**src/rtl/led_blink_seq_pkg.sv**
```systemverilog
// Shared encodings and the default blink half period for the LED blink sequencer.
package led_blink_seq_pkg;

  localparam int DEFAULT_HALF = 101;

  typedef enum logic [1:0] {
    MODE_OFF   = 2'b00,
    MODE_ON    = 2'b01,
    MODE_BLINK = 2'b10,
    MODE_BURST = 2'b11
  } mode_e;

  typedef enum logic [1:0] {
    ST_IDLE = 2'b00,
    ST_HIGH = 2'b01,
    ST_LOW  = 2'b10
  } state_e;

endpackage

```
**src/rtl/led_blink_seq_tick_phase_cnt.sv**
```systemverilog
// Tick-qualified phase counter: counts tick_in pulses and flags the last tick of a phase.
module tick_phase_cnt #(
  parameter int CNT_W = 9
) (
  input  logic             clk,
  input  logic             reset,
  input  logic             clear,
  input  logic             tick_in,
  input  logic [CNT_W-1:0] limit,
  output logic             term
);

  logic [CNT_W-1:0] cnt_q, cnt_d;

  assign term = tick_in && (cnt_q == (limit - CNT_W'(1)));

  always_comb begin
    cnt_d = cnt_q;
    if (clear) begin
      cnt_d = '0;
    end else if (tick_in) begin
      cnt_d = term ? '0 : cnt_q + CNT_W'(1);
    end
  end

  always_ff @(posedge clk or posedge reset) begin
    if (reset) begin
      cnt_q <= '0;
    end else begin
      cnt_q <= cnt_d;
    end
  end

endmodule

```
**src/rtl/led_blink_seq.sv**
```systemverilog
// LED driver: off / on / continuous blink / N-pulse burst, paced by a slow tick enable.
module led_blink_seq #(
  parameter int CNT_W        = 9,
  parameter int BURST_W      = 4,
  parameter int DEFAULT_HALF = led_blink_seq_pkg::DEFAULT_HALF
) (
  input  logic               clk,
  input  logic               reset,
  input  logic               tick_in,
  input  logic               start,
  input  logic               stop,
  input  logic [1:0]         mode,
  input  logic [CNT_W-1:0]   half_period,
  input  logic [BURST_W-1:0] burst_count,
  output logic               light_out,
  output logic               busy,
  output logic               done
);

  import led_blink_seq_pkg::*;

  state_e             state_q, state_d;
  mode_e              mode_q, mode_d;
  logic [CNT_W-1:0]   hp_q, hp_d;
  logic [BURST_W-1:0] burst_left_q, burst_left_d;
  logic               light_q, light_d;
  logic               busy_q, busy_d;
  logic               done_q, done_d;
  logic               term;
  logic               cnt_clear;

  // Counter is held at zero while idle, so a tick coincident with start is not counted.
  assign cnt_clear = stop || (state_q == ST_IDLE);

  tick_phase_cnt #(.CNT_W(CNT_W)) u_phase_cnt (
    .clk     (clk),
    .reset   (reset),
    .clear   (cnt_clear),
    .tick_in (tick_in),
    .limit   (hp_q),
    .term    (term)
  );

  always_comb begin
    state_d      = state_q;
    mode_d       = mode_q;
    hp_d         = hp_q;
    burst_left_d = burst_left_q;
    light_d      = light_q;
    busy_d       = busy_q;
    done_d       = 1'b0;
    if (stop) begin
      state_d = ST_IDLE;
      busy_d  = 1'b0;
      light_d = 1'b0;
    end else begin
      case (state_q)
        ST_IDLE: begin
          light_d = (mode == MODE_ON);
          busy_d  = 1'b0;
          if (start && (mode == MODE_BLINK || mode == MODE_BURST)) begin
            hp_d         = (half_period == '0) ? CNT_W'(DEFAULT_HALF) : half_period;
            mode_d       = mode_e'(mode);
            burst_left_d = (burst_count == '0) ? BURST_W'(1) : burst_count;
            light_d      = 1'b1;
            busy_d       = 1'b1;
            state_d      = ST_HIGH;
          end
        end
        ST_HIGH: begin
          if (term) begin
            light_d = 1'b0;
            state_d = ST_LOW;
          end
        end
        ST_LOW: begin
          if (term) begin
            if (mode_q == MODE_BURST && burst_left_q == BURST_W'(1)) begin
              state_d = ST_IDLE;
              busy_d  = 1'b0;
              done_d  = 1'b1;
              light_d = 1'b0;
            end else begin
              if (mode_q == MODE_BURST) begin
                burst_left_d = burst_left_q - BURST_W'(1);
              end
              light_d = 1'b1;
              state_d = ST_HIGH;
            end
          end
        end
        default: begin
          state_d = ST_IDLE;
          busy_d  = 1'b0;
          light_d = 1'b0;
        end
      endcase
    end
  end

  always_ff @(posedge clk or posedge reset) begin
    if (reset) begin
      state_q      <= ST_IDLE;
      mode_q       <= MODE_OFF;
      hp_q         <= '0;
      burst_left_q <= '0;
      light_q      <= 1'b0;
      busy_q       <= 1'b0;
      done_q       <= 1'b0;
    end else begin
      state_q      <= state_d;
      mode_q       <= mode_d;
      hp_q         <= hp_d;
      burst_left_q <= burst_left_d;
      light_q      <= light_d;
      busy_q       <= busy_d;
      done_q       <= done_d;
    end
  end

  assign light_out = light_q;
  assign busy      = busy_q;
  assign done      = done_q;

endmodule

```
**config.mk**
```make
export PLATFORM = asap7
export DESIGN_NAME = led_blink_seq
export DESIGN_NICKNAME = d
export VERILOG_FILES = /design/src/rtl/led_blink_seq_pkg.sv /design/src/rtl/led_blink_seq_tick_phase_cnt.sv /design/src/rtl/led_blink_seq.sv
export SDC_FILE = /design/constraint.sdc
export NUM_CORES = 1
export LEC_CHECK = 0
export BUFFER_PORTS_ARGS = -buffer_cell BUFx4_ASAP7_75t_R
export CORE_UTILIZATION = 40
export CORNER = TC
export CTS_CLUSTER_DIAMETER = 40
export DETAILED_ROUTE_END_ITERATION = 8
export SLEW_MARGIN = 20
export SYNTH_ARGS = -nofsm -noshare
export SYNTH_HDL_FRONTEND = slang
export SYNTH_SLANG_ARGS = --single-unit
export TNS_END_PERCENT = 30
```
**constraint.sdc**
```tcl
# times in ps, capacitances in fF
create_clock -name clk -period 470 [get_ports clk]
set_input_delay 23.5 -clock clk [delete_from_list [all_inputs] [get_ports clk]]
set_output_delay 23.5 -clock clk [all_outputs]
set_load 5 [all_outputs]
```
==> results of run 1 <==
## through the flow
step	cell area [sq um]	worst slack, ps
2_1_floorplan	30.36	162.0
5_1_grt	35.60	129.5
6_report	35.60	135.8
4_1_cts	35.39	137.2
3_3_place_gp	34.04	144.3
3_5_place_dp	34.34	137.8
## registers in the layout, indices dropped and copies added, names as in the netlist
signal,cells
light_out,1
done,1
state_q,2
mode_q,2
u_phase_cnt.cnt_q,9
busy,1
hp_q,9
burst_left_q,4
## cell usage after synthesis (all sizes together), types with 5 or more instances
cell type  count  share of area
AND2           5          0.015
AND3          11          0.033
OR4            7          0.025
OA21          16          0.056
NOR2           8          0.026
XOR2           6          0.033
AO21          11          0.034
INV           17          0.026
NAND2         16          0.048
OAI21          9          0.036
BUF            5          0.016
OA211          6          0.024
OR3           13          0.039
XNOR2         10          0.056
DFFASRHQN     29           0.38
AND4          10          0.036
## layer usage
layer  GRT usage  vias up
M1             -      828
M2        0.1445     1215
M3        0.1340       99
M4       0.02094       20
M5       0.01950        0
M6             0        0
M7             0        -
## cell usage in the layout, fill, tap and decap left out, types with 3 or more instances in the layout
cell type and instances:
AND2x2 5, AND3x1 11, AND4x1 9, AO21x1 10
BUFx2 15, BUFx4 22, DFFASRHQNx1 29, INVx1 17
NAND2x1 16, NOR2x1 7, OA211x2 6, OA21x2 16
OA22x2 3, OAI21x1 9, OR2x2 3, OR3x1 13
OR4x1 7, TIEHIx1 29, XNOR2x2 9, XOR2x2 6
## power by group through the flow
stage	clock network, W	logic [W]	registers [W]
final	0.0000443	0.000121	0.000111
after global routing	0.0000473	0.000127	0.000113
after CTS	0.0000452	0.000121	0.000111
after detailed placement	0	0.000120	0.000113
after global placement	0	0.000119	0.000113
after floorplan	0	0.000108	0.000108
## final cells by class
cell class                      instances  area [sq um]
Inverter                               17        0.7436
Fill cell                             387         35.36
Clock buffer                            7        0.6124
Sequential cell                        29         10.99
Tie cell                               29         1.268
Tap cell                               62         1.808
Timing Repair Buffer                   34         3.281
Multi-Input combinational cell        151         16.90
## how the worst min path moves through the flow
stage / start / end / slack, ps / cells past startpoint
after floorplan: half_period[4] / hp_q[4]$_DFFE_PP0P_ / 34 / 1
final: half_period[0] / hp_q[0]$_DFFE_PP0P_ / 3 / 2
after global routing: half_period[0] / hp_q[0]$_DFFE_PP0P_ / 0.03 / 2
after detailed placement: reset / busy$_DFFE_PP0P_ / 50 / 2
after global placement: half_period[5] / hp_q[5]$_DFFE_PP0P_ / 59 / 2
after CTS: half_period[8] / hp_q[8]$_DFFE_PP0P_ / 0.04 / 2
## logic make-up (layout without fill, tap and decap cells)
| logic type | Yosys count | count (layout) | share of synthesized area |
|---|---|---|---|
| XOR/XNOR | 16 | 16 | 0.08859 |
| AO/OA/AOI/OAI | 53 | 53 | 0.2132 |
| other | 1 | 29 | 0.001502 |
| buffers and inverters | 22 | 58 | 0.04104 |
| AND/OR/NAND/NOR | 82 | 82 | 0.2783 |
| flip-flops | 29 | 29 | 0.3774 |
==> impl_metrics.tcl, run 1 <==
set metrics [dict create \
    htree_num_levels 2 \
    hold_viol 0 \
    cts_root_buffer "BUFx2" \
    ff2ff_setup_slack_ps 136 \
    cpPeakStageDelay_ps 83 \
    routed_wl_um 576 \
    cts_buffer_depth 2 \
    critPathSlowestCell "DFFASRHQNx1" \
    worstPathCellList "AND5x2 > XNOR2x2 > OA21x2 > AND3x1 > NAND2x1 > AND4x1" \
    p_sw_frac 0.3799 \
    place_inst 313 \
    drc 0 \
    fmax_ghz 2.992 \
    path_buf_inv 0 \
    arrival_ps 366 \
    netlist_instances 203 \
    criticalPathCategory "reg -> reg" \
    fin_util 0.5017 \
    ir_drop_mv 1.610 \
    relSlewSlack 0.7160 \
    dp_hpwl_um 443.1 \
    core_sq_um 70.96 \
    dr_wl_m3_um 292 \
    critical_path_cell_count 6 \
    crit_start "hp_q[1]$_DFFE_PP0P_" \
    finalPower_w 0.0002772 \
    r2r-end "u_phase_cnt.cnt_q[7]$_DFFE_PP0P_" \
    required_ps 502 \
    outcome "complete, no violations" \
    io_buffers 22 \
    ioPinCount 23 \
    synth_area_sq_um 29.13 \
    clock_latency_ps 50 \
    n_antenna_cell 0 \
    r2r_cells 6 \
    path_max_fanout 9 \
    wl_per_cell_um 1.751 \
    leakage_nw 24.76 \
    dominantRegCellSynth "DFFASRHQNx1" \
    p_int_w 0.0001719 \
    std_cell_rows 31 \
    grt_pass1_wl_um 924 \
    area_growth_pct 22.22 \
    drv_cap 0 \
    skew_ps 3.952 \
    drt_iter0_markers 60 \
    setup_viol 0 \
    ys_ff_latch 29 \
    die_x_um 10.53 \
    fin_crit_ps 334.2 \
    cts_inserted_buffers 5 \
    final_nets 287 \
    wl_m2_um 232 \
    overflow 0 \
    cts-resized-gates 0 \
    rr_startpoint "hp_q[1]$_DFFE_PP0P_" \
    grt_pass1_vias 1950 \
    crit_family "simple AND/OR/NAND/NOR gates" \
    drtAntennaViolNets 0 \
    dieArea_sq_um 110.9 \
    clkPwrFrac 0.160 \
    initial_core_util 0.4105 \
    clk_pin_slew_ps 27 \
    startpoint_type "flip-flop" \
    grt_start_max_net_pins 15 \
    endpoint "u_phase_cnt.cnt_q[7]$_DFFE_PP0P_" \
    holdWs_ps 2.732 \
    ys_types 35 \
    pwr-share-seq 0.402 \
    tightest_slew_ps 90.89 \
    fin_cells 329 \
    ys_warn_count 1 \
    p_per_area_nw_per_um2 7785 \
    power_frac_comb 0.438 \
    hold_buffers 6 \
    via_per_inst 6.571 \
    p_switching_w 0.0001053 \
    cts_tree "built" \
    grt_usage 0.06566 \
    seq_area_frac_synth 0.3774 \
    die_y_um 10.53 \
    highest_layer "M5" \
    gp_congestion 0.5626 \
    period_share 0.7111 \
    wl_m4_um 32 \
    maxSlewViolCount 0 \
    cts_setup_buffers 0 \
    syn_area_per_cell_sq_um 0.1435 \
    cts_sinks 29 \
    dr.pass1.iters 2 \
    rsz0062_at_grt "false" \
    vias 2162 \
    cp-end-kind "flip-flop" \
    hp-class "in -> reg" \
    synthArstFlopShare 1.000 \
    layout-drive-gt1-share 0.3633 \
    tns_ps 0 \
]
(Power assumes the default switching activity.)
==> run 2: changes to the inputs <==
--- a/config.mk
+++ b/config.mk
@@ -5,6 +5,7 @@
 export SDC_FILE = /design/constraint.sdc
 export NUM_CORES = 1
 export LEC_CHECK = 0
+export ABC_AREA = 1
 export BUFFER_PORTS_ARGS = -buffer_cell BUFx4_ASAP7_75t_R
 export CORE_UTILIZATION = 40
 export CORNER = TC
==> constraint.sdc (replaced) <==
# times in ps, capacitances in fF
create_clock -name clk -period 270 [get_ports clk]
set_input_delay 13.5 -clock clk [delete_from_list [all_inputs] [get_ports clk]]
set_output_delay 13.5 -clock clk [all_outputs]
set_load 5 [all_outputs]
==> run 2 against run 1 <==
  * The flow now finishes with violations (setup timing)
  * Non-clock buffer count increased by 41
  * Count of clock-buffer cells in the layout did not move
  * Synthesized area rose by 12%
  * Flip-flop and latch count unchanged
  * Global-route usage fell by 0.61 points
  * Sequential power rose by 81%
  * Critical endpoint is now burst_left_q[0]$_DFFE_PP0P_
  * Largest power group unchanged
  * Highest routed layer unchanged
==> impl_metrics.tcl, run 2 <==
set metrics [dict create \
    outcome "finished with violations" \
    violations "setup timing" \
    ys_top_cells_by_count "43 x INVx1, 33 x NOR2x1, 29 x DFFASRHQNx1" \
    ir_drop_mv 4.117 \
    synthArstFlopShare 1.000 \
    setup_slack_ps -49.87 \
    nFillCells 452 \
    htree_num_levels 2 \
    grt_start_max_net_pins 30 \
    setup_viol 18 \
    seq_area_frac_synth 0.3383 \
    cp-end-kind "flip-flop" \
    n_antenna_cell 0 \
    fmax_ghz 3.126 \
    skew_ps 4.002 \
    die_x_um 11.01 \
    required_ps 302 \
    dr.pass1.iters 3 \
    drc 0 \
    cts_inserted_buffers 5 \
    drv_cap 0 \
    clock_latency_ps 49 \
    dp_hpwl_um 461.2 \
    dieArea_sq_um 121.3 \
    netlist_instances 246 \
    wl_per_cell_um 1.327 \
    synthTopCellsByArea "DFFASRHQNx1 34%, NOR2x1 8.9%, NAND3x1 6.9%, OAI21x1 6.5%, INVx1 5.8%" \
    synth_top_area_frac 0.3383 \
    vias 2321 \
    clk_pin_slew_ps 27 \
    via_per_inst 5.579 \
    ff2ff_setup_slack_ps -50 \
    initial_core_util 0.4069 \
    period_share 1.185 \
    io_buffers 22 \
    hp-class "in -> async" \
    synth_area_sq_um 32.50 \
    ioPinCount 23 \
    layout.cells.most_common_list "42 x INVx1, 38 x BUFx3, 33 x NOR2x1, 29 x DFFASRHQNx1, 29 x TIEHIx1" \
    die_y_um 11.01 \
    core_sq_um 79.87 \
    ys_warn_count 1 \
    leakage_nw 32.37 \
    grt_pass1_wl_um 931 \
    criticalPathCategory "reg -> reg" \
    holdWs_ps 0.7152 \
    yosysTopAreaCell "DFFASRHQNx1" \
    cts_buffer_depth 2 \
    area_growth_pct 31.54 \
    ys_types 29 \
    grt_pass1_vias 2199 \
    gp_congestion 0.5329 \
    ys_ff_latch 29 \
    synth.most_common_cell "INVx1" \
    p_per_area_nw_per_um2 18300 \
    drtAntennaViolNets 0 \
    finalPower_w 0.0007824 \
    startpoint_type "flip-flop" \
    layout-drive-gt1-share 0.3286 \
    r2r-end "burst_left_q[0]$_DFFE_PP0P_" \
    tightest_slew_ps 90.51 \
    rsz0062_at_grt "true" \
    arrival_ps 351 \
    layout_commonest_cell "INVx1" \
    dominantRegCellSynth "DFFASRHQNx1" \
    placed_area_sq_um 40.91 \
    cts_sinks 29 \
    grt_usage 0.05956 \
    fin_crit_ps 319.9 \
    std_cell_rows 33 \
    largest_registers "hp_q x9, u_phase_cnt.cnt_q x9, burst_left_q x4" \
    fin_area_sq_um 42.75 \
    maxSlewViolCount 0 \
    final_nets 370 \
    syn_area_per_cell_sq_um 0.1321 \
    drt_iter0_markers 47 \
    hold_viol 0 \
    cts_root_buffer "BUFx2" \
    routed_wl_um 552 \
    relSlewSlack 0.7172 \
    r2r_cells 11 \
    cts_tree "built" \
    path_max_fanout 4 \
    rr_startpoint "hp_q[1]$_DFFE_PP0P_" \
    overflow 0 \
]
run 2: cells by family (layout without fill, tap and decap cells):
| logic type | after synthesis | count (layout) | synth area share |
|---|---|---|---|
| xor+xnor | 14 | 14 | 0.06954 |
| flops | 29 | 29 | 0.3383 |
| other cells | 1 | 29 | 0.001346 |
| buf+inv | 49 | 125 | 0.07672 |
| simple gates | 101 | 101 | 0.3356 |
| compound gates | 52 | 52 | 0.1786 |
run 2: worst max-delay path by stage:
stage                                                  end  slack [ps]                 from  cells past startpoint
after floorplan           u_phase_cnt.cnt_q[0]$_DFFE_PP0P_         -48  hp_q[3]$_DFFE_PP0P_                      9
after global placement         burst_left_q[1]$_DFFE_PP0P_         -48  hp_q[3]$_DFFE_PP0P_                      9
after detailed placement       burst_left_q[3]$_DFFE_PP0P_         -51  hp_q[1]$_DFFE_PP0P_                     11
after CTS                      burst_left_q[3]$_DFFE_PP0P_         -52  hp_q[3]$_DFFE_PP0P_                     11
after global routing           burst_left_q[0]$_DFFE_PP0P_         -65  hp_q[2]$_DFFE_PP0P_                     12
final                          burst_left_q[0]$_DFFE_PP0P_         -50  hp_q[1]$_DFFE_PP0P_                     11
run 2: where the power goes:
group          switching [W]  internal, W  leakage, nW
clock              0.0000407    0.0000348        0.648
combinational       0.000270     0.000236         27.0
sequential         0.0000397     0.000161         4.68
run 2: cell type report:
cell class	count	area, sq um	share of cell area
clock buffers	7	0.6124	0.01432
inverters	43	1.895	0.04434
multi-input cells	167	19.10	0.4468
flip-flops and latches	29	10.99	0.2572
well taps	66	1.925	0.04502
tie cells	29	1.268	0.02967
repair buffers	75	6.955	0.1627
run 2: through the flow:
stage	cells	util	setup WS (ps)	TNS, ps
after global placement	394	0.5122	-48.17	-714.8
after CTS	415	0.5334	-51.91	-796.1
after detailed placement	394	0.5122	-51.27	-757.2
final	416	0.5352	-49.87	-762.4
after global routing	416	0.5352	-64.86	-998.0
after floorplan	274	-	-47.71	-709.1
run 2: worst max-delay path: stages, from the launching register on:
cell,delay (ps)
DFFASRHQNx1,72
BUFx3,30
XOR2x2,36
AND2x2,21
NOR2x1,15
INVx1,13
NOR2x1,14
NAND3x1,15
NOR2x1,23
AOI21x1,30
OAI21x1,16
NAND2x1,15
run 2: timing repair:
| action | 4_1_cts | 5_1_grt |
|---|---|---|
| hold endpoints to repair | 11 | 0 |
| setup buffers | 3 | 1 |
| resized for setup | 1 | 0 |
| endpoints found under the setup margin | 18 | 18 |
| hold buffers | 11 | 0 |
| pin swaps | 10 | 7 |
run 2: layer usage:
metal,GRT usage,wire length (um),part of all wire
M7,0,0,0
M5,0.01923,17,0.031
M3,0.1221,276,0.50
M4,0.01818,29,0.053
M6,0,0,0
M2,0.1299,228,0.41
==> run 3: changes to the inputs <==
--- a/config.mk
+++ b/config.mk
@@ -11,6 +11,7 @@
 export CORNER = TC
 export CTS_CLUSTER_DIAMETER = 40
 export DETAILED_ROUTE_END_ITERATION = 8
+export RECOVER_POWER = 25
 export SLEW_MARGIN = 20
 export SYNTH_ARGS = -nofsm -noshare
 export SYNTH_HDL_FRONTEND = slang
==> run 3 against run 2 <==
  * The flow still finishes with violations (setup timing)
  * Via count about the same
  * Die area unchanged
  * Register-to-register slack about the same
  * Worst hold slack better by 5.2 ps
  * Utilization about the same
  * Largest cell class unchanged
  * Clock power is essentially flat
  * Non-clock buffer count is the same
==> impl_metrics.tcl, run 3 (synthesized netlist as in run 2, its figures left out) <==
set metrics [dict create \
    cts_sinks 29 \
    relSlewSlack 0.5949 \
    startpoint_type "flip-flop" \
    grt_pass1_vias 2199 \
    period_share 1.185 \
    gp_congestion 0.5329 \
    std_cell_rows 33 \
    fin_util 0.5350 \
    htree_num_levels 2 \
    p_sw_frac 0.4485 \
    largest_registers "hp_q x9, u_phase_cnt.cnt_q x9, burst_left_q x4" \
    clk_pin_slew_ps 27 \
    p_int_w 0.0004315 \
    p_switching_w 0.0003508 \
    ioPinCount 23 \
    power_frac_comb 0.647 \
    hold_viol 0 \
    core_sq_um 79.87 \
    tightest_slew_ps 129.6 \
    clkPwrFrac 0.097 \
    grt_start_max_net_pins 30 \
    holdWs_ps 5.926 \
    n_antenna_cell 0 \
    layout-drive-gt1-share 0.3286 \
    drt_iter0_markers 45 \
    worstPathCellList "BUFx3 > XOR2x2 > AND2x2 > NOR2x1 > INVx1 > NOR2x1 > NAND3x1 > NOR2x1 > AOI21x1 > OAI21x1 > NAND2x1" \
    die_y_um 11.01 \
    fin_area_sq_um 42.73 \
    cts_tree "built" \
    pwr-share-seq 0.256 \
    critPathSlowestCell "DFFASRHQNx1" \
    skew_ps 4.002 \
    area_growth_pct 31.49 \
    final_nets 370 \
    outcome "finished with violations" \
    arrival_ps 351 \
    p_per_area_nw_per_um2 18310 \
    maxSlewViolCount 0 \
    grt_pass1_wl_um 931 \
    drtAntennaViolNets 0 \
    wl_m2_um 228 \
    rsz0062_at_grt "true" \
    wl_m4_um 29 \
    cp-end-kind "flip-flop" \
    fmax_ghz 3.126 \
    drv_cap 0 \
    cts_buffer_depth 2 \
    required_ps 302 \
    dr.pass1.iters 3 \
    grt_usage 0.05956 \
    placed_area_sq_um 40.91 \
    cts_inserted_buffers 5 \
    leakage_nw 32.33 \
    vias 2323 \
    die_x_um 11.01 \
    fin_crit_ps 319.9 \
    layout.cells.most_common_list "42 x INVx1, 37 x BUFx3, 33 x NOR2x1, 29 x DFFASRHQNx1, 29 x TIEHIx1" \
    dp_hpwl_um 461.2 \
    overflow 0 \
    dr_wl_m3_um 277 \
    cpPeakStageDelay_ps 72 \
    clock_latency_ps 49 \
    ir_drop_mv 4.120 \
    highest_layer "M5" \
    violations "setup timing" \
    finalPower_w 0.0007823 \
    cts_root_buffer "BUFx2" \
    criticalPathCategory "reg -> reg" \
    routed_wl_um 552 \
    dieArea_sq_um 121.3 \
    layout_commonest_cell "INVx1" \
    setup_viol 18 \
    worst_path_most_repeated_cell "NOR2x1" \
    setup_slack_ps -49.87 \
    initial_core_util 0.4069 \
    io_buffers 22 \
    path_max_fanout 4 \
    drc 0 \
    wl_per_cell_um 1.327 \
    hp-class "in -> reg" \
    via_per_inst 5.584 \
]
==> run 3: changes by cell type in the layout (fill, tap and decap cells not counted) <==
| cell | delta |
|---|---|
| BUFx3 | -1 |
| BUFx2 | +1 |
==> run 3: path summary, 6_finish.rpt <==
kind | start | end | slack, ps | cells after the start
worst max-delay path | hp_q[1]$_DFFE_PP0P_ | burst_left_q[0]$_DFFE_PP0P_ | -50 | 11
worst min-delay path | half_period[7] | hp_q[7]$_DFFE_PP0P_ | 6 | 3
worst max register to register | hp_q[1]$_DFFE_PP0P_ | burst_left_q[0]$_DFFE_PP0P_ | -50 | 11
worst min register to register | mode_q[1]$_DFFE_PP0P_ | mode_q[1]$_DFFE_PP0P_ | 54 | 1
max in group asynchronous | reset | u_phase_cnt.cnt_q[2]$_DFFE_PP0P_ | 224 | 3
min in group asynchronous | reset | hp_q[8]$_DFFE_PP0P_ | 13 | 3
==> run 3: power by group through the flow <==
stage | combinational (W) | sequential, W | clock [W]
5_1_grt | 0.000531 | 0.000204 | 0.0000811
4_1_cts | 0.000503 | 0.000201 | 0.0000773
3_3_place_gp | 0.000486 | 0.000204 | 0
3_5_place_dp | 0.000489 | 0.000205 | 0
2_1_floorplan | 0.000388 | 0.000200 | 0
6_report | 0.000506 | 0.000200 | 0.0000756
==> run 3: worst max-delay path, delay by kind of cell (launching register included) <==
kind	cells	cell delay, ps
flops	1	72
compound gates	2	46
xor+xnor	1	36
simple gates	6	103
buf+inv	2	43
==> run 3: metrics by stage <==
step	cells	worst slack (ps)	TNS, ps
CTS	415	-51.91	-796.1
global placement	394	-48.17	-714.8
detailed placement	394	-51.27	-757.2
global route	416	-64.86	-998.0
finish	416	-49.87	-762.0
floorplan	274	-47.71	-709.1
==> run 3: metal layers <==
metal	track usage	vias up
M7	0	-
M6	0	0
M5	0.01923	0
M4	0.01818	21
M3	0.1221	75
M2	0.1299	1268
M1	-	959
==> run 3: final cells by class <==
class | instances | area [sq um]
flip-flops and latches | 29 | 10.99
clock buffers | 7 | 0.6124
fillers | 453 | 37.14
inverters | 43 | 1.895
well taps | 66 | 1.925
repair buffers | 75 | 6.940
multi-input cells | 167 | 19.10
tie cells | 29 | 1.268
==> run 3: what timing repair did <==
| action | in CTS | in global routing |
|---|---|---|
| endpoints found under the hold margin | 11 | 0 |
| hold buffers | 11 | 0 |
| setup endpoints to repair | 18 | 18 |
| setup buffers | 3 | 1 |
| pin swaps | 10 | 7 |
| gates resized for setup | 1 | 0 |
